==> config.mk <==
export PLATFORM = ihp-sg13g2
export DESIGN_NAME = ex_mem_stage
export DESIGN_NICKNAME = d
export VERILOG_FILES = /design/src/rtl/ex_mem_stage.sv
export SDC_FILE = /design/constraint.sdc
export NUM_CORES = 1
export LEC_CHECK = 0
export ABC_AREA = 1
export ABC_CLOCK_PERIOD_IN_PS = 2000
export BUFFER_PORTS_ARGS = -buffer_cell sg13g2_buf_2
export CAP_MARGIN = 20
export CORE_MARGIN = 20
export CORE_UTILIZATION = 30
export DETAILED_ROUTE_END_ITERATION = 10
export PLACE_DENSITY = 0.53
export SYNTH_ARGS = -nofsm -noshare
export SYNTH_HDL_FRONTEND = slang
export SYNTH_SLANG_ARGS = --single-unit
==> constraint.sdc <==
create_clock -name clk -period 2 [get_ports clk]
set_clock_uncertainty 0.2 [all_clocks]
set_input_delay 0.1 -clock clk [delete_from_list [all_inputs] [get_ports clk]]
set_output_delay 0.1 -clock clk [all_outputs]
set_load 0.03 [all_outputs]
==> src/rtl/ex_mem_stage.sv <==
// rtl/ex_mem_stage.sv - EX->MEM stage: set/branch resolution, 2-entry skid buffer, halt drain FSM
module ex_mem_stage #(
  parameter int W = 16
) (
  input  logic         clk,
  input  logic         rst_n,
  input  logic [W-1:0] alu_out,
  input  logic         alu_ofl,
  input  logic         alu_z,
  input  logic         alu_n,
  input  logic         alu_cout,
  input  logic         in_valid,
  output logic         in_ready,
  input  logic [3:0]   in_cond,
  input  logic [W-1:0] in_st_data,
  input  logic [2:0]   in_wr_reg,
  input  logic         in_reg_we,
  input  logic         in_mem_rd,
  input  logic         in_mem_wr,
  input  logic         in_halt,
  input  logic [W-1:0] in_br_target,
  output logic         out_valid,
  input  logic         out_ready,
  output logic [W-1:0] out_result,
  output logic [W-1:0] out_st_data,
  output logic [2:0]   out_wr_reg,
  output logic         out_reg_we,
  output logic         out_mem_rd,
  output logic         out_mem_wr,
  output logic         out_halt,
  output logic         out_err,
  output logic         redirect,
  output logic [W-1:0] redirect_pc,
  output logic         halted
);

  // payload layout: {result, st_data, wr_reg, reg_we, mem_rd, mem_wr, halt, err}
  localparam int PW = 2 * W + 8;

  typedef enum logic [1:0] {
    RUN    = 2'd0,
    DRAIN  = 2'd1,
    HALTED = 2'd2
  } state_t;

  state_t        state;
  logic          in_ready_q;
  logic          halted_q;
  logic          redirect_q;
  logic [W-1:0]  redirect_pc_q;

  logic          m_valid, s_valid;
  logic [PW-1:0] m_pay, s_pay;
  logic          m_valid_n, s_valid_n;
  logic [PW-1:0] m_pay_n, s_pay_n;

  logic          s_flag;
  logic [W-1:0]  dec_result;
  logic          dec_err;
  logic          dec_taken;
  logic [PW-1:0] in_pay;

  logic          accept;
  logic          wr;
  logic          drain;
  logic          halt_enter;
  logic          halt_done;

  // Resolve set-condition results, branch outcome and reserved-code error from ALU flags
  always_comb begin
    s_flag     = alu_n ^ alu_ofl;
    dec_result = alu_out;
    dec_err    = 1'b0;
    dec_taken  = 1'b0;
    case (in_cond)
      4'd0:    dec_result = alu_out;
      4'd1:    dec_result = {{(W-1){1'b0}}, alu_z};
      4'd2:    dec_result = {{(W-1){1'b0}}, ~alu_z & ~s_flag};
      4'd3:    dec_result = {{(W-1){1'b0}}, ~s_flag};
      4'd4:    dec_result = {{(W-1){1'b0}}, alu_cout};
      4'd8:    dec_taken  = alu_z;
      4'd9:    dec_taken  = ~alu_z;
      4'd10:   dec_taken  = alu_n;
      4'd11:   dec_taken  = ~alu_n;
      4'd12:   dec_taken  = 1'b1;
      default: dec_err    = 1'b1;
    endcase
  end

  assign in_pay = {dec_result, in_st_data, in_wr_reg, in_reg_we, in_mem_rd,
                   in_mem_wr, in_halt, dec_err};

  // Handshakes: anything accepted while a redirect is showing is wrong-path and dropped
  assign accept     = in_valid & in_ready_q;
  assign wr         = accept & ~redirect_q;
  assign drain      = m_valid & out_ready;
  assign halt_enter = wr & in_halt;
  assign halt_done  = drain & m_pay[1];

  // Next-state of the M/S buffer; S is only written when M is full and not draining
  always_comb begin
    m_valid_n = m_valid;
    s_valid_n = s_valid;
    m_pay_n   = m_pay;
    s_pay_n   = s_pay;
    if (drain) begin
      if (s_valid) begin
        m_pay_n   = s_pay;
        s_valid_n = 1'b0;
      end else if (wr) begin
        m_pay_n = in_pay;
      end else begin
        m_valid_n = 1'b0;
      end
    end else if (wr) begin
      if (!m_valid) begin
        m_valid_n = 1'b1;
        m_pay_n   = in_pay;
      end else begin
        s_valid_n = 1'b1;
        s_pay_n   = in_pay;
      end
    end
  end

  // Buffer registers
  always_ff @(posedge clk) begin
    if (!rst_n) begin
      m_valid <= 1'b0;
      s_valid <= 1'b0;
      m_pay   <= '0;
      s_pay   <= '0;
    end else begin
      m_valid <= m_valid_n;
      s_valid <= s_valid_n;
      m_pay   <= m_pay_n;
      s_pay   <= s_pay_n;
    end
  end

  // Taken-branch redirect pulse; a dropped instruction can never redirect, so no back-to-back pulses
  always_ff @(posedge clk) begin
    if (!rst_n) begin
      redirect_q    <= 1'b0;
      redirect_pc_q <= '0;
    end else begin
      redirect_q <= wr & dec_taken;
      if (wr & dec_taken) begin
        redirect_pc_q <= in_br_target;
      end
    end
  end

  // Halt FSM with registered in_ready/halted derived from the upcoming state
  always_ff @(posedge clk) begin
    if (!rst_n) begin
      state      <= RUN;
      in_ready_q <= 1'b1;
      halted_q   <= 1'b0;
    end else begin
      case (state)
        RUN: begin
          if (halt_enter) begin
            state <= DRAIN;
          end
          in_ready_q <= ~s_valid_n & ~halt_enter;
          halted_q   <= 1'b0;
        end
        DRAIN: begin
          if (halt_done) begin
            state    <= HALTED;
            halted_q <= 1'b1;
          end
          in_ready_q <= 1'b0;
        end
        HALTED: begin
          in_ready_q <= 1'b0;
          halted_q   <= 1'b1;
        end
        default: begin
          state      <= RUN;
          in_ready_q <= 1'b0;
          halted_q   <= 1'b0;
        end
      endcase
    end
  end

  assign in_ready    = in_ready_q;
  assign halted      = halted_q;
  assign redirect    = redirect_q;
  assign redirect_pc = redirect_pc_q;
  assign out_valid   = m_valid;
  assign {out_result, out_st_data, out_wr_reg, out_reg_we, out_mem_rd,
          out_mem_wr, out_halt, out_err} = m_pay;

endmodule

==> results of run 1 <==
## kinds of logic (layout without fill, tap and decap cells)
group	after synthesis	count (layout)	share of synthesized area [%]
buffers and inverters	88	340	6.928
DFF	103	103	57.00
other	1	103	0.08198
AOI/OAI and AO/OA	196	196	20.15
and+or+nand+nor	176	176	15.84
## cell type report
type	count	share of cell area, %
timing repair buffer	271	22.26
multi-input combinational	372	24.74
clock buffer	17	5.819
inverter	43	1.817
sequential	103	39.18
clock inverter	9	0.3804
tie	103	5.804
## synth_stat cells
master | n | area share, %
sg13g2_tiehi | 1 | 0.082
sg13g2_nor2_1 | 59 | 4.8
sg13g2_dfrbpq_1 | 103 | 57
sg13g2_o21ai_1 | 91 | 9.3
sg13g2_inv_1 | 43 | 2.6
sg13g2_nand3b_1 | 1 | 0.14
sg13g2_a22oi_1 | 1 | 0.12
sg13g2_nor3_2 | 1 | 0.18
sg13g2_buf_1 | 25 | 2.0
sg13g2_nand3_1 | 24 | 2.5
sg13g2_nor2_2 | 1 | 0.12
sg13g2_a21oi_1 | 103 | 11
sg13g2_nand2_2 | 1 | 0.12
sg13g2_buf_4 | 3 | 0.49
sg13g2_a21o_1 | 1 | 0.14
sg13g2_nand2_1 | 56 | 4.6
sg13g2_buf_2 | 17 | 1.7
sg13g2_nor3_1 | 15 | 1.5
sg13g2_nor2b_1 | 18 | 1.8
## flip-flops by register name (all words and copies together) (netlist names)
signal,flops
out_valid,1
in_ready,1
m_pay,40
state,2
redirect,1
halted,1
redirect_pc,16
s_pay,40
s_valid,1
## layer usage
metal,part of all wire (%),GRT usage (%),vias up
Metal5,0,0,-
Metal4,0.77,0,0
Metal3,46,10.08,40
Metal2,53,14.63,1962
Metal1,-,-,2557
## power breakdown
part,switching (mW),internal [mW],total [mW]
clock,0.611,1.21,1.82
combinational,0.356,0.272,0.627
sequential,0.0479,2.96,3.01
## worst max-delay path by stage
stage / start / end / cells past startpoint
after floorplan: out_valid / m_pay[20] / 9
after global placement: out_valid / m_pay[6] / 9
after detailed placement: out_valid / m_pay[18] / 9
after CTS: in_valid / s_pay[3] / 10
after global routing: in_valid / s_pay[3] / 10
final: in_valid / s_pay[3] / 10
## worst min-delay path: cells and delay by family
family | cells | cell delay [ns]
AO/OA/AOI/OAI | 1 | 0.07
buffers and inverters | 1 | 0.06
AND/OR/NAND/NOR | 3 | 0.23
## what timing repair did
| action | in CTS | in global routing |
|---|---|---|
| hold buffers | 70 | 0 |
| hold endpoints to repair | 100 | 0 |
| endpoints found under the setup margin | 0 | 2 |
| setup buffers | 0 | 4 |
## layout by cell type (no fill, tap or decap)
cell                  instances
sg13g2_buf_16                16
sg13g2_nand2_2                1
sg13g2_buf_4                  1
sg13g2_o21ai_1               91
sg13g2_tiehi                103
sg13g2_nor2b_1               18
sg13g2_nand3_1               24
sg13g2_nor3_2                 1
sg13g2_nand2_1               56
sg13g2_nor2_2                 1
sg13g2_dlygate4sd3_1         70
sg13g2_nor3_1                15
sg13g2_a21o_1                 1
sg13g2_a21oi_1              103
sg13g2_buf_8                  2
sg13g2_nor2_1                59
sg13g2_dfrbpq_1             103
sg13g2_a22oi_1                1
sg13g2_buf_2                133
sg13g2_inv_1                 52
sg13g2_buf_1                 66
sg13g2_nand3b_1               1
## per-stage QoR
step | setup slack, ns | area (sq um)
finish | 0.1214 | 12880
global route | 0.01061 | 12880
CTS | 0.1380 | 12850
detailed placement | 0.2812 | 10910
global placement | 0.3750 | 10900
floorplan | 0.6659 | 9593
==> impl_summary.txt, run 1 <==
----------------------------------------------------
[Run status]
  Outcome ... finished with violations
  Failing checks ... hold timing, fanout limit

[Final layout]
  Core utilization of the finished layout ... 45.19%
  Net total in the final layout ... 978
  Area of the multi-input gates ... 0.003186 sq mm
  Layout filler cell count ... 1727
  Antenna diode instance count ... 0
  Fraction of layout cells with a size suffix above 1 ... 16.88%
  P&R area growth vs syn ... 45.48%
  Number of non-filler instances in the completed layout ... 918
  Sequential cell area ... 0.005046 sq mm

[Die]
  Floorplan die width ... 211.8 microns
  Io pins ... 127
  Core Footprint ... 0.02850 sq mm
  Die Y ... 211.8 microns
  Die area ... 0.04485 sq mm
  Tap Count ... 0
  Number of placement rows ... 44
  Initial cell density of the core ... 31.06%

[Routing]
  Wirelength, routed ... 20.05 mm
  Drt first pass iters ... 4
  Via count ... 4559
  Metal2 wire length ... 10.66 mm
  Average wire per cell in the routed design ... 21.84 microns
  Routed length on Metal3 ... 9.233 mm
  Number of nets with antenna violations after routing ... 0
  Number of design rule violations left after detail routing ... 0
  Metal4 wire length ... 155 microns
  Number of DRC markers in iteration 0 ... 151
  Vias per Instance ... 4.966

[Critical path]
  Crit-path max cell delay ... 0.38 ns
  Number of cells on the worst reg-to-reg path ... 8
  Startpoint type of the worst setup path ... primary input
  Worst r2r src ... redirect
  Endpoint of the worst-slack reg-to-reg timing path ... s_pay[3]
  Worst setup path class ... in -> reg
  Ordered list of cells on the worst path ... dlygate4sd3_1 > buf_2 > nand3b_1 > nor2_1 > buf_2 > buf_1 > buf_1 > o21ai_1 > a21oi_1 > dlygate4sd3_1
  Worst endpoint data arrival time ... 1.86 ns
  Worst-path cell with the longest stage delay ... sg13g2_dlygate4sd3_1
  Register-to-Register Setup Slack ... 0.15 ns
  Category of the worst setup path capture point ... flop
  Top delay family on crit path ... buffers and inverters
  Highest fanout seen on the critical path ... 8
  Critical Path RT ... 1.98 ns
  Buf/Inv on CP ... 6

[Timing]
  Pin slew with the least headroom to its limit ... 0.4168 ns
  Setup TNS ... 0 ns
  Number of max-fanout violations in the final report ... 1
  Remaining max-slew budget at the tightest pin ... 83.38%
  Achievable frequency ... 532.3 MHz
  Slew Limit Fails ... 0
  Final clock period utilization by the worst path ... 93.93%
  Clock period minus final worst setup slack ... 1.879 ns
  WHS ... -0.006543 ns
  Count of final setup violators ... 0
  Count of endpoints failing hold in the final timing report ... 1
  RSZ-0062 raised after global routing ... false

[Global route]
  First-pass GRT wire length ... 31.15 mm
  Vias in the first global route ... 4988
  Initial antenna violation count ... 0
  Maximum number of pins on one net before global-route repair ... 17
  Overall routing resource usage ... 6.055%
  Overall overflow remaining after global route ... 0

[Place]
  Placer Congestion ... 0.5476
  Estimated wirelength of the detail-placed design ... 15.71 mm
  Cell Count Post-Placement ... 818
  Number of I/O port buffers ... 126

[Synth]
  Sequential-to-total area share from yosys stat ... 57.00%
  Mapped Area ... 0.008852 sq mm
  Synth cell types ... 19
  Post-synthesis cell count ... 564
  Count of state elements after synthesis ... 103
  Avg Cell Area, Syn ... 15.70 sq um
  Yosys synthesis warning count ... 1

[Power and ir drop]
  Leakage power ... 1054 nW
  Peak supply drop ... 7289 uV
  Total power draw ... 5.463 mW
  Total power per unit cell area ... 424.2 mW/mm^2

[CTS]
  CTS root buffer ... sg13g2_buf_8
  Clock input transition at the sequential cells of the worst setup and hold paths ... 0.03 ns
  Clock tree from TritonCTS ... built
  Worst-Skew Late Latency ... 0.30 ns
  Buffer depth of the longest clock path ... 2
  Number of clock sinks seen by CTS ... 103
  Total clock buffers created by CTS ... 17
  # resized after CTS ... 0
  H-tree levels ... 4

[Job]
  Number of maximum-capacitance constraint violations ... 0

[Min path]
  Hold EP ... m_pay[24]
  Min-Delay Startpoint ... alu_out[0]
  Worst Hold Class ... in -> reg
  Hold path cells ... 5

----------------------------------------------------
(Power assumes the default switching activity.)
==> inputs of run 2 (changes only) <==
--- a/config.mk
+++ b/config.mk
@@ -12,7 +12,7 @@
 export CORE_MARGIN = 20
 export CORE_UTILIZATION = 30
 export DETAILED_ROUTE_END_ITERATION = 10
-export PLACE_DENSITY = 0.53
+export PLACE_DENSITY = 0.6
 export SYNTH_ARGS = -nofsm -noshare
 export SYNTH_HDL_FRONTEND = slang
 export SYNTH_SLANG_ARGS = --single-unit
==> run 2 against run 1 <==
Effect of this change:
- count of clock-buffer cells in the layout did not move
- the flow finishes with violations (fanout limit)
- critical path depth decreased by 1
- power down 0.29%
- non-clock buffer count is 4 lower
==> impl_summary.txt, run 2 (synthesized netlist as in run 1, its figures left out) <==
----------------------------------------------------
[Global route]
  Overall overflow remaining after global route ... 0
  Maximum number of pins on one net before global-route repair ... 17
  Vias in the first global route ... 4933
  First-pass GRT wire length ... 29.55 mm
  Initial antenna violation count ... 0
  Overall routing resource usage ... 5.737%

[Die]
  Initial cell density of the core ... 31.06%
  Core Footprint ... 0.02850 sq mm
  Floorplan die width ... 211.8 microns
  Die Y ... 211.8 microns
  Tap Count ... 0
  Die area ... 0.04485 sq mm
  Number of placement rows ... 44
  Io pins ... 127

[Final layout]
  Commonest non-fill, non-tap cells in the layout ... sg13g2_buf_2, sg13g2_a21oi_1, sg13g2_dfrbpq_1, sg13g2_tiehi, sg13g2_o21ai_1
  Layout filler cell count ... 1737
  Net total in the final layout ... 974
  Core utilization of the finished layout ... 44.98%
  Fraction of layout cells with a size suffix above 1 ... 16.30%
  Leading cell type in the layout, fill and taps excluded ... sg13g2_buf_2
  P&R area growth vs syn ... 44.80%
  Area of the multi-input gates ... 0.003186 sq mm
  Antenna diode instance count ... 0
  Number of non-filler instances in the completed layout ... 914
  Sequential cell area ... 0.005046 sq mm

[Routing]
  Metal2 wire length ... 9.604 mm
  Number of design rule violations left after detail routing ... 0
  Vias per Instance ... 4.956
  Average wire per cell in the routed design ... 20.97 microns
  Number of DRC markers in iteration 0 ... 193
  Metal4 wire length ... 139 microns
  Routed length on Metal3 ... 9.421 mm
  Wirelength, routed ... 19.16 mm
  Drt first pass iters ... 4
  Highest signal layer in the routed design ... Metal4
  Number of nets with antenna violations after routing ... 0
  Via count ... 4530

[Place]
  Number of I/O port buffers ... 126
  Placer Congestion ... 0.5610
  Cell Count Post-Placement ... 814
  Estimated wirelength of the detail-placed design ... 14.66 mm

[CTS]
  H-tree levels ... 4
  Worst-Skew Late Latency ... 0.30 ns
  CTS root buffer ... sg13g2_buf_8
  Total clock buffers created by CTS ... 17
  Buffer depth of the longest clock path ... 2
  Number of clock sinks seen by CTS ... 103
  Clock input transition at the sequential cells of the worst setup and hold paths ... 0.03 ns
  Clock tree from TritonCTS ... built

[Timing]
  Achievable frequency ... 520.9 MHz
  Number of max-fanout violations in the final report ... 1
  Pin slew with the least headroom to its limit ... 0.4986 ns
  Final clock period utilization by the worst path ... 95.99%
  Count of endpoints failing hold in the final timing report ... 0
  Setup TNS ... 0 ns
  Count of final setup violators ... 0
  Slew Limit Fails ... 0
  Clock period minus final worst setup slack ... 1.920 ns
  Remaining max-slew budget at the tightest pin ... 80.11%

[Critical path]
  Register-to-Register Setup Slack ... 0.12 ns
  Highest fanout seen on the critical path ... 4
  Critical Path RT ... 1.98 ns
  Worst endpoint data arrival time ... 1.90 ns
  Worst setup path class ... in -> reg
  Worst r2r src ... redirect
  Startpoint type of the worst setup path ... primary input
  Critical Path Start ... in_valid
  Category of the worst setup path capture point ... flop

[Power and ir drop]
  Switching portion of total power ... 18.55%
  Leakage power ... 1054 nW
  Relative contribution of combinational cells to total power ... 11.2%
  Clock network fraction of total power ... 33.5%
  Switching power ... 1.010 mW
  Register share of total power ... 55.3%
  Internal power contribution ... 4.436 mW
  Total power per unit cell area ... 425.0 mW/mm^2
  Peak supply drop ... 9662 uV

[Job]
  Number of maximum-capacitance constraint violations ... 0

[Run status]
  Outcome ... finished with violations
  Failing checks ... fanout limit

[Min path]
  Worst Hold Class ... reg -> reg
  Min-Delay Startpoint ... m_pay[19]

----------------------------------------------------
-- run 2: cell count changes in the layout (fill, tap and decap cells not counted) --
cell,delta
sg13g2_buf_4,-1
sg13g2_buf_8,-1
sg13g2_buf_2,-4
sg13g2_buf_1,+2
-- run 2: power by group through the flow --
stage / Sequential, mW / Combinational [mW] / Clock, mW
floorplan: 3.12 / 0.232 / 0
global placement: 3.03 / 0.524 / 0
detailed placement: 3.04 / 0.526 / 0
CTS: 3.01 / 0.611 / 1.88
global route: 3.02 / 0.677 / 1.95
finish: 3.01 / 0.611 / 1.83
-- run 2: cell type report --
class,count,share of cell area (%)
inverters,43,1.826
repair buffers,267,21.90
tie cells,103,5.832
multi-input cells,372,24.85
clock inverters,9,0.3822
clock buffers,17,5.846
flip-flops and latches,103,39.36
-- run 2: worst max-delay path: stages --
cell and delay [ns]:
sg13g2_dlygate4sd3_1 0.36, sg13g2_buf_2 0.07, sg13g2_nand3b_1 0.10, sg13g2_buf_1 0.12, sg13g2_nor3_2 0.17, sg13g2_nand3_1 0.11, sg13g2_dlygate4sd3_1 0.39, sg13g2_a21oi_1 0.08
sg13g2_dlygate4sd3_1 0.40
-- run 2: metal layers --
metal,GRT usage (%),up-vias
Metal1,-,2546
Metal2,12.90,1951
Metal3,10.29,33
Metal4,0,0
Metal5,0,-
-- run 2: path summary, 6_finish.rpt --
| kind | endpoint | depth (start not counted) |
|---|---|---|
| setup reg to reg | redirect_pc[6] | 7 |
| setup / recovery | redirect_pc[6] | 9 |
| hold / removal | m_pay[19] | 2 |
| hold reg to reg | m_pay[19] | 2 |
-- run 2: stage by stage --
| step | power (mW) | cell area, sq um | setup WS, ns | hold slack, ns |
|---|---|---|---|---|
| floorplan | 3.353 | 9593 | 0.6659 | 0.01197 |
| global placement | 3.558 | 10850 | 0.4489 | 0.07590 |
| detailed placement | 3.562 | 10850 | 0.3961 | 0.08013 |
| CTS | 5.501 | 12790 | 0.02355 | 0.03679 |
| global route | 5.653 | 12820 | -0.009290 | 0.09899 |
| finish | 5.447 | 12820 | 0.08028 | 0.08627 |
-- run 2: repair_timing --
item                                    4_1_cts  5_1_grt
hold buffers                                 70        0
hold endpoints to repair                    101        0
setup buffers                                 0        4
resized for setup                             0        0
endpoints found under the setup margin        0        1
==> inputs of run 3 (changes only) <==
--- a/config.mk
+++ b/config.mk
@@ -9,6 +9,7 @@
 export ABC_CLOCK_PERIOD_IN_PS = 2000
 export BUFFER_PORTS_ARGS = -buffer_cell sg13g2_buf_2
 export CAP_MARGIN = 20
+export CORE_ASPECT_RATIO = 1.5
 export CORE_MARGIN = 20
 export CORE_UTILIZATION = 30
 export DETAILED_ROUTE_END_ITERATION = 10
==> run 3 against run 2 <==
Effect of this change:
- the flow still finishes with violations (fanout limit)
- register-to-register slack improved by 0.13 ns
- critical endpoint is now s_pay[4]
- critical path type unchanged
- setup slack improved by 0.14 ns
- non-clock buffer count decreased by 8
==> impl_summary.txt, run 3 (synthesized netlist as in run 1, its figures left out) <==
----------------------------------------------------
[Routing]
  Metal4 wire length ... 190 microns
  Average wire per cell in the routed design ... 20.75 microns
  Vias per Instance ... 5.001
  Routed length on Metal3 ... 8.290 mm
  Wirelength, routed ... 18.80 mm
  Number of design rule violations left after detail routing ... 0
  Number of DRC markers in iteration 0 ... 143
  Drt first pass iters ... 4
  Metal2 wire length ... 10.32 mm
  Via count ... 4531
  Number of nets with antenna violations after routing ... 0

[Critical path]
  Highest fanout seen on the critical path ... 8
  Register-to-Register Setup Slack ... 0.25 ns
  Worst r2r src ... redirect
  Buf/Inv on CP ... 6
  Critical Path Start ... in_valid
  Cell with the most instances on the worst path ... sg13g2_buf_2
  Crit-path max cell delay ... 0.37 ns
  Ordered list of cells on the worst path ... dlygate4sd3_1 > buf_2 > nand3b_1 > nor2_1 > buf_1 > buf_2 > buf_2 > o21ai_1 > a21oi_1 > dlygate4sd3_1
  Worst-path cell with the longest stage delay ... sg13g2_dlygate4sd3_1
  Top delay family on crit path ... buffers and inverters
  Critical Path RT ... 1.98 ns
  Category of the worst setup path capture point ... flop
  Startpoint type of the worst setup path ... primary input
  Worst setup path class ... in -> reg
  Worst endpoint data arrival time ... 1.76 ns

[Die]
  Initial cell density of the core ... 31.05%
  Die area ... 0.04513 sq mm
  Floorplan die width ... 180.3 microns
  Die Y ... 250.4 microns
  Io pins ... 127
  Core Footprint ... 0.02851 sq mm
  Number of placement rows ... 54
  Tap Count ... 0

[CTS]
  Worst-Skew Late Latency ... 0.30 ns
  Clock input transition at the sequential cells of the worst setup and hold paths ... 0.03 ns
  Total clock buffers created by CTS ... 17
  H-tree levels ... 4
  Post-CTS setup buffers ... 0
  Buffer depth of the longest clock path ... 2
  Number of clock sinks seen by CTS ... 103
  CTS root buffer ... sg13g2_buf_8
  Clock tree from TritonCTS ... built

[Min path]
  Worst Hold Class ... in -> reg
  Min-Delay Startpoint ... alu_out[0]

[Run status]
  Outcome ... finished with violations
  Failing checks ... fanout limit

[Global route]
  First-pass GRT wire length ... 29.69 mm
  Initial antenna violation count ... 0
  Overall routing resource usage ... 5.782%
  Vias in the first global route ... 4719
  Maximum number of pins on one net before global-route repair ... 17
  Overall overflow remaining after global route ... 0

[Power and ir drop]
  Total power per unit cell area ... 425.0 mW/mm^2
  Clock network fraction of total power ... 33.4%
  Peak supply drop ... 4479 uV
  Relative contribution of combinational cells to total power ... 11.1%
  Internal power contribution ... 4.434 mW
  Switching power ... 0.9977 mW
  Switching portion of total power ... 18.37%
  Register share of total power ... 55.4%
  Leakage power ... 1055 nW

[Timing]
  Clock period minus final worst setup slack ... 1.780 ns
  Remaining max-slew budget at the tightest pin ... 82.74%
  Pin slew with the least headroom to its limit ... 0.4328 ns
  Achievable frequency ... 561.7 MHz
  WHS ... 0.03167 ns
  RSZ-0062 raised after global routing ... false
  Count of final setup violators ... 0
  Count of endpoints failing hold in the final timing report ... 0
  Setup TNS ... 0 ns
  Number of max-fanout violations in the final report ... 1
  Final clock period utilization by the worst path ... 89.02%
  Slew Limit Fails ... 0

[Final layout]
  Core utilization of the finished layout ... 44.83%
  Layout filler cell count ... 1754
  P&R area growth vs syn ... 44.39%
  Net total in the final layout ... 966
  Antenna diode instance count ... 0
  Commonest non-fill, non-tap cells in the layout ... sg13g2_buf_2, sg13g2_a21oi_1, sg13g2_dfrbpq_1, sg13g2_tiehi, sg13g2_o21ai_1
  Leading cell type in the layout, fill and taps excluded ... sg13g2_buf_2
  Fraction of layout cells with a size suffix above 1 ... 16.67%
  Design Area, Final ... 0.01278 sq mm

[Place]
  Area post-placement ... 0.01081 sq mm
  Placer Congestion ... 0.5445
  Number of I/O port buffers ... 126
  Estimated wirelength of the detail-placed design ... 14.46 mm

[Job]
  Number of maximum-capacitance constraint violations ... 0

----------------------------------------------------
## run 3: metrics by stage
| stage | setup slack, ns | cells | power (mW) |
|---|---|---|---|
| 4_1_cts | 0.2065 | 906 | 5.496 |
| 3_3_place_gp | 0.5080 | 808 | 3.555 |
| 3_5_place_dp | 0.4468 | 808 | 3.559 |
| 6_report | 0.2196 | 906 | 5.432 |
| 5_1_grt | 0.09019 | 906 | 5.644 |
| 2_1_floorplan | 0.6659 | 666 | 3.353 |
## run 3: layer usage
layer | track usage, % | up-vias | share of wire [%]
Metal3 | 9.125 | 42 | 44
Metal4 | 0 | 0 | 1.0
Metal5 | 0 | - | 0
Metal1 | - | 2533 | -
Metal2 | 14.69 | 1956 | 55
## run 3: worst paths after layout
check                    to  cells after the start
setup / recovery   s_pay[4]                     10
hold reg to reg   m_pay[23]                      2
hold / removal    m_pay[24]                      5
setup reg to reg   s_pay[4]                      8
## run 3: timing repair
action / in CTS / in global routing
gates resized for setup: 0 / 0
hold endpoints to repair: 102 / 0
hold buffers: 72 / 0
endpoints found under the setup margin: 0 / 0
## run 3: final cells by class
type	count	area [sq um]	area share, %
multi-input combinational	372	3186	24.93
clock inverter	9	48.99	0.3833
tie	103	747.5	5.848
clock buffer	17	749.3	5.862
inverter	43	234.1	1.831
sequential	103	5046	39.47
timing repair buffer	259	2771	21.68
## run 3: worst min-delay path: cells and delay by family
| family | cells | cell delay (ns) |
|---|---|---|
| buffers and inverters | 1 | 0.06 |
| AND/OR/NAND/NOR | 3 | 0.27 |
| AO/OA/AOI/OAI | 1 | 0.06 |
## run 3: power by group through the flow
stage / Sequential (mW) / Combinational (mW) / Clock, mW
after floorplan: 3.12 / 0.232 / 0
after global placement: 3.04 / 0.518 / 0
after detailed placement: 3.04 / 0.522 / 0
after CTS: 3.01 / 0.610 / 1.87
after global routing: 3.02 / 0.671 / 1.95
final: 3.01 / 0.605 / 1.82
